<file path="config.mk">
export PLATFORM = asap7
export DESIGN_NAME = vec_player
export DESIGN_NICKNAME = d
export VERILOG_FILES = /design/src/rtl/vec_player_pkg.sv /design/src/rtl/vec_player_fifo.sv /design/src/rtl/vec_player.sv
export SDC_FILE = /design/constraint.sdc
export NUM_CORES = 1
export LEC_CHECK = 0
export BUFFER_PORTS_ARGS = -buffer_cell BUFx4_ASAP7_75t_R
export CORE_MARGIN = 1
export CORE_UTILIZATION = 48
export CORNER = BC
export DETAILED_ROUTE_END_ITERATION = 10
export GPL_ROUTABILITY_DRIVEN = 0
export HOLD_SLACK_MARGIN = 3.0
export PLACE_DENSITY = 0.67
export SLEW_MARGIN = 30
export SYNTH_ARGS = -nofsm -noshare
export SYNTH_HDL_FRONTEND = slang
export SYNTH_SLANG_ARGS = --single-unit
</file>
<file path="constraint.sdc">
# times in ps, capacitances in fF
create_clock -name clk -period 300 [get_ports clk]
set_input_delay 30 -clock clk [delete_from_list [all_inputs] [get_ports clk]]
set_output_delay 30 -clock clk [all_outputs]
set_load 2 [all_outputs]
</file>
<file path="src/rtl/vec_player_pkg.sv">
// rtl/vec_player_pkg.sv - shared types, FIFO entry layout and helpers for vec_player
package vec_player_pkg;

    typedef enum logic [1:0] {
        IDLE = 2'd0,
        RUN  = 2'd1,
        DONE = 2'd2
    } state_t;

    localparam int RPT_W = 8;

    // Entry layout, msb to lsb: {eot, eop, rpt[7:0], mask, expect, drive}
    function automatic int expect_lsb(input int nin);
        return nin;
    endfunction

    function automatic int mask_lsb(input int nin, input int nout);
        return nin + nout;
    endfunction

    function automatic int rpt_lsb(input int nin, input int nout);
        return nin + 2 * nout;
    endfunction

    function automatic int eop_bit(input int nin, input int nout);
        return rpt_lsb(nin, nout) + RPT_W;
    endfunction

    function automatic int eot_bit(input int nin, input int nout);
        return rpt_lsb(nin, nout) + RPT_W + 1;
    endfunction

    function automatic int entry_w(input int nin, input int nout);
        return eot_bit(nin, nout) + 1;
    endfunction

    // Increment that sticks at the all-ones value of a w-bit counter (w <= 32)
    function automatic logic [31:0] sat_inc(input logic [31:0] v, input int w);
        logic [31:0] max_v;
        max_v = (w >= 32) ? 32'hFFFF_FFFF : ((32'd1 << w) - 32'd1);
        return (v >= max_v) ? max_v : v + 32'd1;
    endfunction

endpackage

</file>
<file path="src/rtl/vec_player_fifo.sv">
// rtl/vec_player_fifo.sv - single-clock vector FIFO with full/empty and registered occupancy
module vec_player_fifo #(
    parameter int WIDTH = 8,
    parameter int DEPTH = 8
) (
    input  logic             clk,
    input  logic             rst,
    input  logic             wr_en,
    input  logic [WIDTH-1:0] wr_data,
    input  logic             rd_en,
    output logic [WIDTH-1:0] rd_data,
    output logic             full,
    output logic             empty
);

    localparam int AW = $clog2(DEPTH);
    localparam logic [AW:0]   FULL_CNT = (AW + 1)'(DEPTH);
    localparam logic [AW:0]   CNT_ONE  = (AW + 1)'(1);
    localparam logic [AW-1:0] PTR_ONE  = AW'(1);

    logic [WIDTH-1:0] mem [DEPTH];
    logic [AW-1:0]    wr_ptr;
    logic [AW-1:0]    rd_ptr;
    logic [AW:0]      count;
    logic             do_wr;
    logic             do_rd;

    // A write into a full FIFO is accepted only when a read frees a slot in the same cycle
    assign do_rd   = rd_en && !empty;
    assign do_wr   = wr_en && (!full || do_rd);
    assign full    = (count == FULL_CNT);
    assign empty   = (count == '0);
    assign rd_data = mem[rd_ptr];

    always_ff @(posedge clk) begin
        if (do_wr) begin
            mem[wr_ptr] <= wr_data;
        end
    end

    always_ff @(posedge clk) begin
        if (rst) begin
            wr_ptr <= '0;
            rd_ptr <= '0;
            count  <= '0;
        end else begin
            if (do_wr) begin
                wr_ptr <= wr_ptr + PTR_ONE;
            end
            if (do_rd) begin
                rd_ptr <= rd_ptr + PTR_ONE;
            end
            case ({do_wr, do_rd})
                2'b10:   count <= count + CNT_ONE;
                2'b01:   count <= count - CNT_ONE;
                default: count <= count;
            endcase
        end
    end

endmodule

</file>
<file path="src/rtl/vec_player.sv">
// rtl/vec_player.sv - on-chip vector replay engine; VEC_PLAYER_DIAG_EN adds first-miscompare capture
module vec_player
    import vec_player_pkg::*;
#(
    parameter int NIN   = 20,
    parameter int NOUT  = 22,
    parameter int DEPTH = 8,
    parameter int CNTW  = 16
) (
    input  logic            clk,
    input  logic            rst,
    input  logic            start,
    input  logic            abort,
    input  logic            vec_valid,
    output logic            vec_ready,
    input  logic [NIN-1:0]  vec_drive,
    input  logic [NOUT-1:0] vec_expect,
    input  logic [NOUT-1:0] vec_mask,
    input  logic [7:0]      vec_rpt,
    input  logic            vec_eop,
    input  logic            vec_eot,
    output logic [NIN-1:0]  dut_in,
    input  logic [NOUT-1:0] dut_out,
    output logic            busy,
    output logic            done,
    output logic            fail,
    output logic [CNTW-1:0] pattern_number,
    output logic [CNTW-1:0] vector_number,
    output logic [CNTW-1:0] miscompare_count,
    output logic            stall
`ifdef VEC_PLAYER_DIAG_EN
    ,
    output logic            err_valid,
    output logic [CNTW-1:0] err_vector,
    output logic [CNTW-1:0] err_pattern,
    output logic [NOUT-1:0] err_bits
`endif
);

    localparam int EW      = entry_w(NIN, NOUT);
    localparam int EXP_LSB = expect_lsb(NIN);
    localparam int MSK_LSB = mask_lsb(NIN, NOUT);
    localparam int RPT_LSB = rpt_lsb(NIN, NOUT);
    localparam int EOP_BIT = eop_bit(NIN, NOUT);
    localparam int EOT_BIT = eot_bit(NIN, NOUT);
    localparam logic [CNTW-1:0] CNT_ONE = CNTW'(1);

    state_t          state;
    state_t          next_state;
    logic [EW-1:0]   wr_entry;
    logic [EW-1:0]   rd_entry;
    logic            fifo_full;
    logic            fifo_empty;
    logic [7:0]      rd_rpt;

    // Apply stage: the vector currently on dut_in and how many cycles it still owns
    logic            app_valid;
    logic [7:0]      app_left;
    logic [NOUT-1:0] app_expect;
    logic [NOUT-1:0] app_mask;
    logic            app_eop;
    logic            app_eot;
    logic            fin;

    logic            launch;
    logic            run_step;
    logic            scoring;
    logic            app_last;
    logic            hold_vec;
    logic            pop;
    logic [NOUT-1:0] mis_bits;
    logic            mis;

    assign wr_entry = {vec_eot, vec_eop, vec_rpt, vec_mask, vec_expect, vec_drive};
    assign rd_rpt   = rd_entry[RPT_LSB +: 8];

    vec_player_fifo #(
        .WIDTH (EW),
        .DEPTH (DEPTH)
    ) u_fifo (
        .clk     (clk),
        .rst     (rst),
        .wr_en   (vec_valid && vec_ready),
        .wr_data (wr_entry),
        .rd_en   (pop),
        .rd_data (rd_entry),
        .full    (fifo_full),
        .empty   (fifo_empty)
    );

    assign vec_ready = !fifo_full;
    assign stall     = busy && fifo_empty;

    always_comb begin
        next_state = state;
        case (state)
            IDLE:    if (start) next_state = RUN;
            RUN:     if (abort || fin) next_state = DONE;
            DONE:    if (start) next_state = RUN;
            default: next_state = IDLE;
        endcase
    end

    // fin marks the extra RUN cycle after the final eot compare; nothing is popped or scored in it
    assign launch   = (state != RUN) && start;
    assign run_step = (state == RUN) && !abort && !fin;
    assign scoring  = run_step && app_valid;
    assign app_last = (app_left == 8'd1);
    assign hold_vec = app_valid && !app_last;
    assign pop      = run_step && !hold_vec && !(app_valid && app_eot) && !fifo_empty;
    assign mis_bits = (dut_out ^ app_expect) & app_mask;
    assign mis      = scoring && (|mis_bits);

    always_ff @(posedge clk) begin
        if (rst) begin
            state            <= IDLE;
            busy             <= 1'b0;
            done             <= 1'b0;
            fail             <= 1'b0;
            dut_in           <= '0;
            pattern_number   <= '0;
            vector_number    <= '0;
            miscompare_count <= '0;
            app_valid        <= 1'b0;
            app_left         <= 8'd0;
            app_expect       <= '0;
            app_mask         <= '0;
            app_eop          <= 1'b0;
            app_eot          <= 1'b0;
            fin              <= 1'b0;
        end else begin
            state <= next_state;
            busy  <= (next_state == RUN);
            done  <= (next_state == DONE);
            if (launch) begin
                fail             <= 1'b0;
                pattern_number   <= '0;
                vector_number    <= '0;
                miscompare_count <= '0;
                app_valid        <= 1'b0;
                fin              <= 1'b0;
            end else if ((state == RUN) && (abort || fin)) begin
                app_valid <= 1'b0;
                fin       <= 1'b0;
            end else if (run_step) begin
                if (scoring) begin
                    vector_number <= vector_number + CNT_ONE;
                    if (app_last && app_eop) begin
                        pattern_number <= pattern_number + CNT_ONE;
                    end
                    if (app_last && app_eot) begin
                        fin <= 1'b1;
                    end
                    if (mis) begin
                        miscompare_count <= CNTW'(sat_inc(32'(miscompare_count), CNTW));
                        fail             <= 1'b1;
                    end
                end
                if (hold_vec) begin
                    app_left <= app_left - 8'd1;
                end else if (pop) begin
                    app_valid  <= 1'b1;
                    app_left   <= (rd_rpt == 8'd0) ? 8'd1 : rd_rpt;
                    app_expect <= rd_entry[EXP_LSB +: NOUT];
                    app_mask   <= rd_entry[MSK_LSB +: NOUT];
                    app_eop    <= rd_entry[EOP_BIT];
                    app_eot    <= rd_entry[EOT_BIT];
                    dut_in     <= rd_entry[NIN-1:0];
                end else begin
                    app_valid <= 1'b0;
                end
            end
        end
    end

`ifdef VEC_PLAYER_DIAG_EN
    // Counters are captured before this cycle's update: the failing cycle's own index
    always_ff @(posedge clk) begin
        if (rst || launch) begin
            err_valid   <= 1'b0;
            err_vector  <= '0;
            err_pattern <= '0;
            err_bits    <= '0;
        end else if (mis && !err_valid) begin
            err_valid   <= 1'b1;
            err_vector  <= vector_number;
            err_pattern <= pattern_number;
            err_bits    <= mis_bits;
        end
    end
`endif

endmodule

</file>
<file path="asap7_excerpts/config.mk">
# Excerpt of asap7/config.mk
# A value set with ?= is a default, which the design's own settings replace.
export DONT_USE_CELLS          = *x1p*_ASAP7* *xp*_ASAP7*
export DONT_USE_CELLS          += SDF* ICG*
export MIN_ROUTING_LAYER       ?= M2
export MIN_CLK_ROUTING_LAYER   ?= M4
export MAX_ROUTING_LAYER       ?= M7
</file>
<file path="asap7_excerpts/tech.lef">
# Excerpt of asap7/lef/asap7_tech_1x_201209.lef
LAYER M2
  TYPE ROUTING ;
  DIRECTION HORIZONTAL ;
  WIDTH 0.018 ;
  PITCH 0.045 0.036 ;
END M2
LAYER M3
  TYPE ROUTING ;
  DIRECTION VERTICAL ;
  PITCH 0.036 ;
  WIDTH 0.018 ;
END M3
LAYER M4
  TYPE ROUTING ;
  DIRECTION HORIZONTAL ;
  PITCH 0.048 ;
  WIDTH 0.024 ;
END M4
LAYER M5
  TYPE ROUTING ;
  DIRECTION VERTICAL ;
  PITCH 0.048 ;
  WIDTH 0.024 ;
END M5
LAYER M6
  TYPE ROUTING ;
  DIRECTION HORIZONTAL ;
  PITCH 0.064 ;
  WIDTH 0.032 ;
END M6
LAYER M7
  TYPE ROUTING ;
  DIRECTION VERTICAL ;
  PITCH 0.064 ;
  WIDTH 0.032 ;
  TYPE ROUTING ;
  DIRECTION VERTICAL ;
END M7
# Excerpt of asap7/lef/asap7sc7p5t_28_R_1x_220121a.lef
SITE asap7sc7p5t
  CLASS CORE ;
  SIZE 0.054 BY 0.270 ;
END asap7sc7p5t
</file>
<file path="asap7_excerpts/setRC.tcl">
# Excerpt of asap7/setRC.tcl
# Resistance in kohm and capacitance in fF, per um of wire. Final timing uses extracted values instead.
set_layer_rc -layer M2 -resistance 4.62311E-02 -capacitance 1.84542E-01
set_layer_rc -layer M3 -resistance 3.63251E-02 -capacitance 1.53955E-01
set_layer_rc -layer M4 -resistance 2.03083E-02 -capacitance 1.89434E-01
set_layer_rc -layer M5 -resistance 1.93005E-02 -capacitance 1.71593E-01
set_layer_rc -layer M6 -resistance 1.18619E-02 -capacitance 1.76146E-01
set_layer_rc -layer M7 -resistance 1.25311E-02 -capacitance 1.47030E-01
set_wire_rc -signal -resistance 3.23151E-02 -capacitance 1.73323E-01
set_wire_rc -clock -resistance 5.13971E-02 -capacitance 1.44549E-01
</file>
<file path="asap7_excerpts/cells.lib">
/* An excerpt, not the whole library; the values are those that the flow read. It holds, for a
   selection of cell families, the type with the most instances after synthesis of the first run.
   Some cells of the worst setup path after layout of the first run are included. Some of that
   path's arcs have their delay table, in full. Where several tables fit an arc's edges, the slowest
   sets its delay; tables that set no delay on this path are left out. The other tables are samples,
   cut to their first index points. All files have the units and conditions of the first. Other
   cells, attributes and tables are omitted. */
/* asap7/lib/NLDM/asap7sc7p5t_AO_RVT_FF_nldm_211120.lib.gz */
library (asap7sc7p5t_AO_RVT_FF_nldm_211120) {
  delay_model : table_lookup;
  capacitive_load_unit (1,ff);
  leakage_power_unit : "1pW";
  time_unit : "1ps";
  voltage_unit : "1V";
  nom_temperature : 0;
  nom_voltage : 0.77;
  operating_conditions (PVT_0P77V_0C) {
    process : 1;
    temperature : 0;
    voltage : 0.77;
  }
  lu_table_template (delay_template_7x7_x1) {
    variable_1 : input_net_transition;
    variable_2 : total_output_net_capacitance;
  }
  cell (AO21x1_ASAP7_75t_R) {
    area : 0.08748;
    leakage_power () {
      value : 82.0151;
    }
    pin (Y) {
      direction : output;
      function : "(A1 * A2) + (B)";
      timing () {
        related_pin : "B";
        timing_sense : positive_unate;
        timing_type : combinational;
        when : "(!A1 * A2)";
        cell_rise (delay_template_7x7_x1) {
          index_1 ("5, 10, 20, 40, 80, 160, 320");
          index_2 ("0.72, 1.44, 2.88, 5.76, 11.52, 23.04, 46.08");
          values ( \
            "10.343, 12.4777, 16.3956, 24.0208, 39.1377, 69.298, 129.574", \
            "11.8318, 13.9384, 17.8686, 25.4949, 40.6422, 70.8095, 131.094", \
            "13.9533, 16.1035, 20.0729, 27.7224, 42.8609, 73.0289, 133.312", \
            "16.7949, 18.9545, 22.9151, 30.5959, 45.7958, 75.9679, 136.258", \
            "20.3276, 22.5761, 26.5879, 34.2678, 49.4493, 79.7124, 140.036", \
            "24.4726, 26.9243, 31.0385, 38.7229, 53.9251, 84.197, 144.622", \
            "28.6874, 31.5124, 35.9731, 43.7917, 58.9716, 89.3005, 149.705" \
          );
        }
      }
    }
    pin (A1) {
      direction : input;
      capacitance : 0.620008;
      rise_capacitance : 0.620008;
      fall_capacitance : 0.611597;
    }
    pin (A2) {
      direction : input;
      capacitance : 0.634173;
      rise_capacitance : 0.634173;
      fall_capacitance : 0.634001;
    }
    pin (B) {
      direction : input;
      capacitance : 0.634463;
      rise_capacitance : 0.626818;
      fall_capacitance : 0.634463;
    }
  }
}
/* asap7/lib/NLDM/asap7sc7p5t_SIMPLE_RVT_FF_nldm_211120.lib.gz */
library (asap7sc7p5t_SIMPLE_RVT_FF_nldm_250407) {
  lu_table_template (delay_template_7x7) {
    variable_1 : input_net_transition;
    variable_2 : total_output_net_capacitance;
  }
  cell (NOR2x1_ASAP7_75t_R) {
    area : 0.08748;
    cell_leakage_power : 45.8729;
    leakage_power () {
      value : 45.8729;
    }
    pin (Y) {
      direction : output;
      function : "(!A * !B)";
      timing () {
        related_pin : "B";
        timing_sense : negative_unate;
        timing_type : combinational;
        cell_fall (delay_template_7x7) {
          index_1 ("5, 10, 20, 40, 80, 160, 320");
          index_2 ("0.72, 1.44, 2.88, 5.76, 11.52, 23.04, 46.08");
          values ( \
            "5.76459, 7.58798, 11.061, 17.8188, 31.1867, 57.8425, 111.108", \
            "7.09374, 9.07232, 12.5792, 19.3799, 32.7821, 59.4597, 112.744", \
            "8.81029, 11.4265, 15.6103, 22.5113, 35.9617, 62.696, 115.993", \
            "11.1162, 14.5169, 20.0074, 28.5541, 42.3803, 69.1332, 122.453", \
            "14.1667, 18.6409, 25.8586, 37.1815, 54.4579, 82.1005, 135.469", \
            "18.2503, 24.149, 33.5791, 48.4299, 71.3225, 106.142, 161.47", \
            "23.5388, 31.4111, 43.8414, 63.4648, 93.5587, 139.744, 209.659" \
          );
        }
      }
    }
    pin (A) {
      direction : input;
      capacitance : 1.08944;
      rise_capacitance : 1.05275;
      fall_capacitance : 1.08944;
    }
    pin (B) {
      direction : input;
      capacitance : 1.10419;
      rise_capacitance : 1.10419;
      fall_capacitance : 1.10223;
    }
  }
}
/* asap7/lib/NLDM/asap7sc7p5t_SEQ_RVT_FF_nldm_220123.lib */
library (asap7sc7p5t_SEQ_RVT_FF_nldm_220123) {
  power_lut_template (passive_power_template_7x1) {
    variable_1 : input_transition_time;
  }
  cell (DFFHQNx1_ASAP7_75t_R) {
    area : 0.2916;
    leakage_power () {
      value : 150.698;
    }
    pin (QN) {
      direction : output;
      function : "IQN";
    }
    pin (CLK) {
      direction : input;
      capacitance : 0.52201;
      rise_capacitance : 0.517449;
      fall_capacitance : 0.52201;
      internal_power () {
        when : "(!D * !QN)";
        fall_power (passive_power_template_7x1) {
          index_1 ("5, 10");
          values ( \
            "0.729938, 0.724046" \
          );
        }
      }
    }
    pin (D) {
      direction : input;
      capacitance : 0.62135;
      rise_capacitance : 0.62135;
      fall_capacitance : 0.619256;
    }
    ff (IQN,IQNN) {
      clocked_on : "CLK";
      next_state : "!D";
    }
  }
}
</file>
; ---- Word level (Yosys, flattened, before mapping)
; Memories as Yosys holds them, arrays and structs flattened. A register that Yosys moved wholly into a read port is not among the register bits.
; Cells that the tools add are included.
[totals]
ff_bits = 139
ram_bits = 592
input_bits = 101
output_inout_bits = 73
n_memories = 1
[memory_table]
columns = memory, words, width, read_ports, rd_clocked_by_memory_dff, wr, line
row1 = u_fifo.mem, 8, 74, 1, 1, 1, vec_player_fifo.sv:21  ; logic [WIDTH-1:0] mem [DEPTH];
[classes]
add_sub_neg = 8
magnitude_cmp = 1
n_eq_ne = 9
n_mux = 13
bitwise = 5
reduce_logical = 42
[op_table]
columns = op, count
row1 = $add 16x1->16 const B, 3
row2 = $mux 8, 3
row3 = $and 22x22->22, 1
row4 = $reduce_or 22->1, 1
row5 = $xor 22x22->22, 1
row6 = $logic_and 1x1->1, 17
row7 = $ge 16x16->1 const B, 1
row8 = $mux 16, 1
row9 = $reduce_and 4->1, 3
row10 = $eq 8x1->1 const B, 1
row11 = $logic_not 8->1, 1
row12 = $pmux 4 s2, 1
row13 = $sub 8x1->8 const B, 1
row14 = $logic_not 1->1, 7
row15 = $add 3x1->3 const B, 2
row16 = $eq 2x1->1 const B, 3
row17 = $eq 2x2->1 const B, 3
row18 = $mux 3, 2
row19 = $reduce_and 3->1, 2
row20 = $reduce_and 5->1, 1
row21 = $add 4x1->4 const B, 1
row22 = $eq 4x4->1 const B, 1
row23 = $logic_not 4->1, 1
row24 = $mux 2, 2
row25 = other kinds (11), 18

; ---- Longest topological paths before layout
; Gate-level depths: netlist of the first run.
[depth]
ltp_word = 12
ltp_mapped = 12
depth_no_buf = 9

; ---- Cells and area by module
; From an unflattened synthesis of the first run, not the netlist that was laid out.
[hier_totals]
hier_cells = 3927
area_unflattened_um2 = 501.654
[by_module_without_submodules]
columns = module, instances, cells_each, area_per_inst_um2
row1 = vec_player_fifo, 1, 3281, 414.305
row2 = vec_player, 1, 646, 87.349

; ---- Worst setup path before layout of the first run
; Ideal clock, no wire load.
[synth_path]
kind = reg2reg
startpoint = reg app_left[4]
endpoint = reg u_fifo.count[2]
setup_time_ps = 15.0
arrival_ps = 301.7
slack_ps = -16.8
stages_incl_launch_ff = 13
period_less_slack_ps = 316.8
cell_sequence = DFFHQNx1 AND4x1 AND5x1 OA211x2 BUFx2 BUFx2 BUFx2 AND2x2 FAx1 OR3x1 OA21x2 XOR2x2 AND2x2
[synth_between]
elab_chain_cells = 12
word_cells_on_any_way = 14
cone_classes = eq/ne: 3 / mux: 1 / reduce/logical: 10
[synth_lines]
columns = element, line
row1 = "start, declared", vec_player.sv:58  ; logic [7:0] app_left;
row2 = "start signal, assigned", vec_player.sv:160  ; app_left <= app_left - 8'd1;
row3 = "start signal, assigned", vec_player.sv:163  ; app_left <= (rd_rpt == 8'd0) ? 8'd1 : rd_rpt;
row4 = $eq 8x1->1 *, vec_player.sv:108  ; assign app_last = (app_left == 8'd1);
row5 = $logic_not 1->1 *, vec_player.sv:109  ; assign hold_vec = app_valid && !app_last;
row6 = $logic_and 1x1->1 *, vec_player.sv:109
row7 = $logic_not 1->1 *, vec_player.sv:110  ; assign pop = run_step && !hold_vec && !(app_valid && app_eot) && !fifo_empty;
row8 = $logic_and 1x1->1 * (3 in a row), vec_player.sv:110
row9 = $logic_and 1x1->1 *, vec_player_fifo.sv:29  ; assign do_rd = rd_en && !empty;
row10 = $logic_or 1x1->1, vec_player_fifo.sv:30  ; assign do_wr = wr_en && (!full || do_rd);
row11 = $logic_and 1x1->1, vec_player_fifo.sv:30
row12 = $eq 2x1->1 / $eq 2x2->1 (equally long branches), vec_player_fifo.sv:53  ; case ({do_wr, do_rd})
row13 = $pmux 4 s2 / $reduce_bool 2->1 (equally long branches), --
row14 = "end signal, assigned", vec_player_fifo.sv:54  ; 2'b10: count <= count + CNT_ONE;
row15 = "end signal, assigned", vec_player_fifo.sv:55  ; 2'b01: count <= count - CNT_ONE;
row16 = "end signal, assigned", vec_player_fifo.sv:56  ; default: count <= count;
row17 = "end, declared", vec_player_fifo.sv:24  ; logic [AW:0] count;
; Mark *: on every way between the ends. The rest lies on a longest branch, timed or not.
; A chain may end at the register's enable or synchronous reset.

; ---- Final worst setup path of the first run
[layout_path]
startpoint = reg u_fifo.count[1]
endpoint = mem u_fifo.mem[3][19] (netlist name)
[layout_between]
elab_chain_cells = 8
word_cells_on_any_way = 11
cone_classes = eq/ne: 1 / mux: 2 / reduce/logical: 8
[layout_lines]
columns = element, line
row1 = $logic_not 4->1, vec_player_fifo.sv:32  ; assign empty = (count == '0);
row2 = $logic_not 1->1, "vec_player_fifo.sv:29, vec_player.sv:110"
row3 = $logic_and 1x1->1, vec_player.sv:110
row4 = $logic_and 1x1->1, vec_player_fifo.sv:29
row5 = $logic_or 1x1->1, vec_player_fifo.sv:30
row6 = $logic_and 1x1->1 *, vec_player_fifo.sv:30
row7 = $mux 1 *, vec_player_fifo.sv:36  ; if (do_wr) begin
row8 = $mux 1 (implied by the code) *, vec_player_fifo.sv:37  ; mem[wr_ptr] <= wr_data;
row9 = "end, declared", vec_player_fifo.sv:21
; Marks and branches as above.

; ---- The excerpt's cells in the synthesized netlist of the first run
[synth_cells_by_type]
columns = cell, count, total_area_um2
row1 = DFFHQNx1, 732, 213.451
row2 = AO21x1, 680, 59.486
row3 = NOR2x1, 604, 52.838
row4 = other types (36), 1776, 151.617
row5 = all cells, 3792, 477.393

; ---- Cell delays on the worst setup path of the routed design of the first run
; With extracted wires. A load is pins plus wire; the timer also models wire resistance, so a delay can differ from the table's value at that load.
[layout_path_start]
kind = reg2reg
launch_clk_at_ps = 74.7
[layout_arcs]
columns = cell, arc, edge_in_out, input_wire_delay_ps, input_slew_ps, output_load_fF, arc_delay_ps
row1 = DFFHQNx1, CLK->QN, rise->rise, 0.0, 13.2, 3.43, 46.5
row2 = AND3x1, B->Y, rise->rise, 0.3, 29.6, 3.36, 29.1
row3 = NAND2x1, B->Y, rise->fall, 0.5, 25.2, 2.69, 14.1
row4 = NAND2x1, B->Y, fall->rise, 0.2, 18.9, 5.23, 22.9
row5 = NOR2x1, B->Y, rise->fall, 0.8, 37.1, 7.49, 31.2
row6 = AND3x4, B->Y, fall->fall, 0.6, 46.9, 42.55, 53.3
row7 = BUFx6f, A->Y, fall->fall, 9.0, 69.2, 23.81, 31.7
row8 = NOR2x1, B->Y, fall->rise, 7.4, 36.0, 0.81, 11.4
row9 = AO21x1, B->Y, rise->rise, 0.1, 14.5, 0.60, 12.4
row10 = BUFx2, A->Y, rise->rise, 0.0, 7.7, 0.68, 12.4
[layout_capture]
arrival_ps = 358.8
required_ps = 366.6
slack_ps = 7.8

==> summary.md, run 1 <==
| Metric | Value |
|---|---|
| Synth top area share | 44.7% |
| First-pass GRT wire length | 15100 um |
| Pwr Density | 21800 mW/mm2 |
| Core area | 986 um2 |
| Number of global-route vias before repair | 28500 |
| Grt total ovfl | 0 |
| Area leader, netlist | DFFHQNx1 |
| Die area | 0.00112 mm2 |
| Initial core utilization | 48.4% |
| Vias per inst | 7.28 |
| CP top delay family | simple AND/OR/NAND/NOR gates |
| Boundary pin count | 174 |
| Ratio of cells with drive above 1 in the final layout | 27.3% |
| Non-filler cells, final | 4420 |
| Dpl cells | 4091 |
| Final Cycle Share | 97.4% |
| Slowest CP cell | AND3x4 |
| CP Buf/Inv Count | 2 |
| Clk sinks | 732 |
| Max rail drop VDD | 7050 uV |
| R2r setup slk | 8 ps |
| Final Setup Violations | 0 |
| CP arrival | 359 ps |
| Total Wirelength | 9820 um |
| Synth Warn # | 1 |
| Synthesized cell area | 477 um2 |
| Layout net count | 4201 |
| Leak | 345 nW |
| Min Clock Period, post-route | 292 ps |
| RSZ-0062 raised after global routing | no |
| ANT nets after route | 0 |
| Max cap viols | 0 |
| PostCTS Resize Cnt | 0 |
| Cells after synthesis | 3792 |
| Die W | 33.5 um |
| Wire per inst | 2.22 um |
| Clk pin slew, worst setup/hold paths | 19 ps |
| Synth cell types | 39 |
| Ys flop type | DFFHQNx1 |
| CTS max path bufs | 3 |
| All-layer global routing usage | 10.3% |
| Hold crit path type | in -> reg |
| Setup Skew | 9.23 ps |
| DR iter-0 viols | 822 |
| Area contributors post-synth | DFFHQNx1, AO21x1, NOR2x1 |
| CTS tree | done |
| Mean Syn Cell Area | 0.126 um2 |
| Synth top cells by count | DFFHQNx1, AO21x1, NOR2x1 |
| Worst setup path class | reg -> reg |
| Cell Rows | 116 |
| Largest net degree at the start of global routing | 70 |
| Die height | 33.5 um |
| # DRC | 0 |
| Clock latency on the worst-skew pair | 78 ps |
| Critical-path cell list | AND3x1, NAND2x1, NAND2x1, NOR2x1, AND3x4, BUFx6f, NOR2x1, AO21x1, BUFx2 |
| Root buf cell | BUFx8 |
| Req. time, crit path | 367 ps |
| Post-CTS Setup Bufs | 0 |
| Max-slew violations | 0 |
| Setup tns final | 0 ps |
| Asr flop ratio synth | 0% |
| Most frequent cell after synthesis | DFFHQNx1 |
| Seq/Total Area, Yosys | 44.7% |
| N_diodes | 0 |
| Startpoint types | flop |
| Slowest Stage Delay on Critical Path | 53 ps |
| # H-tree levels | 2 |
| Post-detail-place hpwl | 6270 um |
| Status | finished clean |
| Maximum clock frequency | 3.42 GHz |
| Filler cells | 5229 |
| Slew @ Worst Pin | 141 ps |
| FF+latch count, synth | 732 |
| Via count | 32200 |
| Area grow syn2layout | 11.8% |
| Critical-path maximum fanout | 31 |
| Pre-Repair DR Iteration Count | 4 |
| Hold Fails Final Rpt | 0 |
| Number of CTS-inserted buffers | 40 |
| Port bufs | 173 |
| Post-Syn Nets | 3894 |
| Slew margin rel. | 56.0% |
| Critical Path End Type | flop |
## report_power, final
group	internal [mW]	total [mW]	switching (mW)
sequential	5.20	5.89	0.696
combinational	1.78	2.82	1.04
clock	1.56	2.91	1.35
total	8.53	11.6	3.09
## path summary, 6_finish.rpt
kind | start | endpoint | depth (start not counted)
max | u_fifo.count[1] | u_fifo.mem[3][19] | 9
min | vec_mask[14] | u_fifo.mem[4][56] | 4
max reg2reg | u_fifo.count[1] | u_fifo.mem[3][19] | 9
min reg2reg | fail | fail | 1
## per-layer routing
| metal | GRT usage [%] | vias up | wire, um |
|---|---|---|---|
| M4 | 1.61 | 138 | 791 |
| M3 | 19.9 | 1319 | 4480 |
| M7 | 0 | - | 0 |
| M5 | 1.38 | 2 | 157 |
| M1 | - | 13100 | - |
| M6 | 0 | 0 | 0 |
| M2 | 27.4 | 17600 | 4390 |
## metrics by stage
step / area [um2] / hold slack (ps) / utilization, % / power [mW] / worst slack, ps
after detailed placement: 497 / 38.2 / 50.4 / 8.69 / 19.2
after global placement: 497 / 38.1 / 50.4 / 8.68 / 19.2
after CTS: 533 / 3.04 / 54.1 / 11.6 / 15.4
after global routing: 534 / 3.19 / 54.1 / 11.9 / 0.619
after floorplan: 478 / 33.6 / - / 8.38 / 1.43
final: 534 / 3.87 / 54.1 / 11.6 / 7.80
## flip-flops by register name, indices dropped and copies added (netlist names), 3 cells and up, named ones only
register and count:
u_fifo.mem 592, app_left 8, app_mask 22, vector_number 16
u_fifo.rd_ptr 3, miscompare_count 16, u_fifo.wr_ptr 3, pattern_number 16
app_expect 22, u_fifo.count 4, dut_in 20
## timing repair
action | 4_1_cts | 5_1_grt
setup endpoints to repair | 0 | 1
hold buffers | 250 | 7
hold endpoints to repair | 603 | 14
## final cells by class
cell class	instances	area, um2	share of cell area [%]
Inverter	414	18.2	3.41
Timing Repair Buffer	539	49.4	9.25
Tap cell	291	8.49	1.59
Sequential cell	732	214	40.0
Clock buffer	62	16.4	3.07
Clock inverter	10	1.46	0.273
Multi-Input combinational cell	2372	226	42.4
## worst reg2reg max path: cells and delay by family (launching register included)
kind / cells / stage delay (ps)
buffers and inverters: 2 / 53
DFF: 1 / 47
AOI/OAI and AO/OA: 1 / 13
and+or+nand+nor: 6 / 172
## placed cells by master, fill, tap and decap left out, types with 5 or more instances in the layout
cell,instances
BUFx16f,36
BUFx12,9
OR2x2,13
BUFx4f,6
AND4x1,5
XNOR2x2,27
BUFx2,261
AO21x1,680
OA211x2,351
BUFx6f,47
OAI21x1,13
OR5x1,7
OA21x2,21
AND2x2,43
AND3x1,29
INVx3,7
AOI21x1,13
OAI22x1,11
BUFx8,5
AO33x2,6
BUFx3,60
XOR2x2,25
DFFHQNx1,727
NOR2x1,604
NAND2x1,317
OR4x1,11
INVx1,410
AND4x2,5
BUFx4,173
OR3x1,155
## kinds of logic (layout without fill, tap and decap cells)
logic type	count (synthesis)	after routing	share of synthesized area, %
compound gates	1105	1105	22.9
simple gates	1212	1212	22.5
xor+xnor	54	54	1.82
fa+ha+maj	1	1	0.0428
flops	732	732	44.7
buf+inv	688	1025	7.99
Note: power is estimated with default switching activity, not from simulation.
==> inputs of run 2 (changes only) <==
--- a/config.mk
+++ b/config.mk
@@ -11,8 +11,9 @@
 export CORNER = BC
 export DETAILED_ROUTE_END_ITERATION = 10
 export GPL_ROUTABILITY_DRIVEN = 0
-export HOLD_SLACK_MARGIN = 3.0
+export HOLD_SLACK_MARGIN = 5.0
 export PLACE_DENSITY = 0.67
+export RECOVER_POWER = 100
 export SLEW_MARGIN = 30
 export SYNTH_ARGS = -nofsm -noshare
 export SYNTH_HDL_FRONTEND = slang
==> summary.md, run 2 (synthesis gave the netlist of run 1 again) <==
| Metric | Value |
|---|---|
| All-layer global routing usage | 10.3% |
| Worst Hold Path EP | u_fifo.mem[2][61] |
| Worst setup path class | reg -> reg |
| Pwr Density | 21800 mW/mm2 |
| Cell Rows | 116 |
| CP arrival | 362 ps |
| CTS max path bufs | 3 |
| Final WS setup | 7.12 ps |
| Most Frequent Cell on Critical Path | BUFx2 |
| Slowest Stage Delay on Critical Path | 61 ps |
| Dpl cells | 4091 |
| Max cap viols | 0 |
| Util after Layout | 54.1% |
| Status | finished clean |
| Die area | 0.00112 mm2 |
| Slowest CP cell | BUFx2 |
| Critical-path maximum fanout | 32 |
| Layout net count | 4230 |
| Share of total power in sequential cells | 50.6% |
| Leak | 342 nW |
| Total Wirelength | 9850 um |
| Net Sw Power | 3.09 mW |
| # H-tree levels | 2 |
| RR Endpoint | u_fifo.mem[2][39] |
| Via count | 32400 |
| Req. time, crit path | 369 ps |
| Multi-input logic area | 226 um2 |
| Largest net degree at the start of global routing | 70 |
| Root buf cell | BUFx8 |
| Commonest non-fill, non-tap cells in the layout | DFFHQNx1, AO21x1, NOR2x1 |
| Max rail drop VDD | 6970 uV |
| Die W | 33.5 um |
| # DRC | 0 |
| Min-delay src | vec_mask[19] |
| FF-to-FF Start | u_fifo.count[1] |
| Internal | 8.56 mW |
| Non-filler cells, final | 4449 |
| Clk pin slew, worst setup/hold paths | 15 ps |
| Pre-Repair DR Iteration Count | 4 |
| Initial core utilization | 48.4% |
| Largest regs | u_fifo.mem x592, app_expect x22, app_mask x22 |
| Filler cells | 5297 |
| Clock latency on the worst-skew pair | 77 ps |
| Post-detail-place hpwl | 6270 um |
| Area grow syn2layout | 11.8% |
| Sw frac | 26.6% |
| R2r setup slk | 7 ps |
| Boundary pin count | 174 |
| Grt total ovfl | 0 |
| Setup tns final | 0 ps |
| Setup Skew | 9.51 ps |
| Min Clock Period, post-route | 293 ps |
| Number of CTS-inserted buffers | 40 |
| DR iter-0 viols | 796 |
| Hold Fails Final Rpt | 0 |
| Max-slew violations | 0 |
| Slew margin rel. | 45.2% |
| Core area | 986 um2 |
| Ratio of cells with drive above 1 in the final layout | 27.7% |
| Clk pwr share | 24.9% |
| Reg with most FFs | u_fifo.mem |
| Number of global-route vias before repair | 28700 |
| CP Buf/Inv Count | 2 |
| First-pass GRT wire length | 15200 um |
| Vias per inst | 7.28 |
| Pre-CTS setup slack | 19.2 ps |
| Slew @ Worst Pin | 175 ps |
| Hold crit path type | in -> reg |
| N_diodes | 0 |
| Hold Crit Depth | 4 |
| Max reg flops | 592 |
| Commonest non-fill, non-tap cell in the layout | DFFHQNx1 |
| Startpoint types | flop |
| Maximum clock frequency | 3.41 GHz |
| ANT nets after route | 0 |
| R2r worst-path depth | 8 |
| Clk sinks | 732 |
| Final Cycle Share | 97.6% |
| Wire per inst | 2.21 um |
| RSZ-0062 raised after global routing | no |
| Final Setup Violations | 0 |
| Storage cell area | 214 um2 |
| Combinational Power Share | 24.5% |
| Critical-path cell list | AND3x1, NAND2x1, AND2x2, AND4x1, BUFx2, NOR2x1, AO21x1, BUFx2 |
| Port bufs | 173 |
| Die height | 33.5 um |
| CTS tree | done |
| Critical Path End Type | flop |
| CP top delay family | simple AND/OR/NAND/NOR gates |
run 2: layout make-up:
| cell class | count | share of cell area [%] |
|---|---|---|
| clock inverter | 10 | 0.273 |
| timing repair buffer | 568 | 9.30 |
| sequential | 732 | 40.0 |
| inverter | 414 | 3.41 |
| multi-input combinational | 2372 | 42.4 |
| tap | 291 | 1.59 |
| clock buffer | 62 | 3.07 |
run 2: what timing repair did:
item	4_1_cts	5_1_grt
resized for setup	0	0
endpoints found under the hold margin	603	2
endpoints found under the setup margin	0	1
hold buffers	285	1
setup buffers	0	0
run 2: power groups by stage:
stage / Sequential, mW / Clock (mW) / Combinational (mW)
2_1_floorplan: 5.97 / 0 / 2.41
3_3_place_gp: 6.02 / 0 / 2.65
3_5_place_dp: 6.02 / 0 / 2.68
4_1_cts: 5.90 / 2.93 / 2.86
5_1_grt: 5.94 / 3.02 / 3.00
6_report: 5.89 / 2.90 / 2.85
run 2: how the worst max path moves through the flow:
| stage | start | endpoint | slack, ps | cells past startpoint |
|---|---|---|---|---|
| 2_1_floorplan | app_left[5] | u_fifo.count[2] | 1 | 12 |
| 3_3_place_gp | dut_out[21] | miscompare_count[8] | 19 | 8 |
| 3_5_place_dp | dut_out[21] | miscompare_count[5] | 19 | 8 |
| 4_1_cts | u_fifo.count[1] | u_fifo.mem[3][19] | 15 | 9 |
| 5_1_grt | u_fifo.count[1] | u_fifo.mem[1][14] | 0.5 | 8 |
| 6_report | u_fifo.count[1] | u_fifo.mem[2][39] | 7 | 8 |
run 2: metrics by stage:
| step | power (mW) | hold slack (ps) | area (um2) |
|---|---|---|---|
| detailed placement | 8.69 | 38.2 | 497 |
| floorplan | 8.38 | 33.6 | 478 |
| CTS | 11.7 | 5.00 | 536 |
| global route | 12.0 | 5.17 | 534 |
| global placement | 8.68 | 38.1 | 497 |
| finish | 11.7 | 8.90 | 534 |
run 2: worst register-to-register path, stage delays in order, from the launching register on:
cell	delay (ps)
DFFHQNx1	46
AND3x1	24
NAND2x1	17
AND2x2	24
AND4x1	51
BUFx2	64
NOR2x1	29
AO21x1	18
BUFx2	14
run 2: metal layers:
layer / routed length [um] / global-route usage, % / up-vias / part of all wire, %
M6: 0 / 0 / 0 / 0
M4: 779 / 1.55 / 140 / 7.9
M3: 4510 / 20.0 / 1356 / 46
M7: 0 / 0 / - / 0
M5: 159 / 1.35 / 2 / 1.6
M2: 4400 / 27.5 / 17700 / 45
M1: - / - / 13200 / -
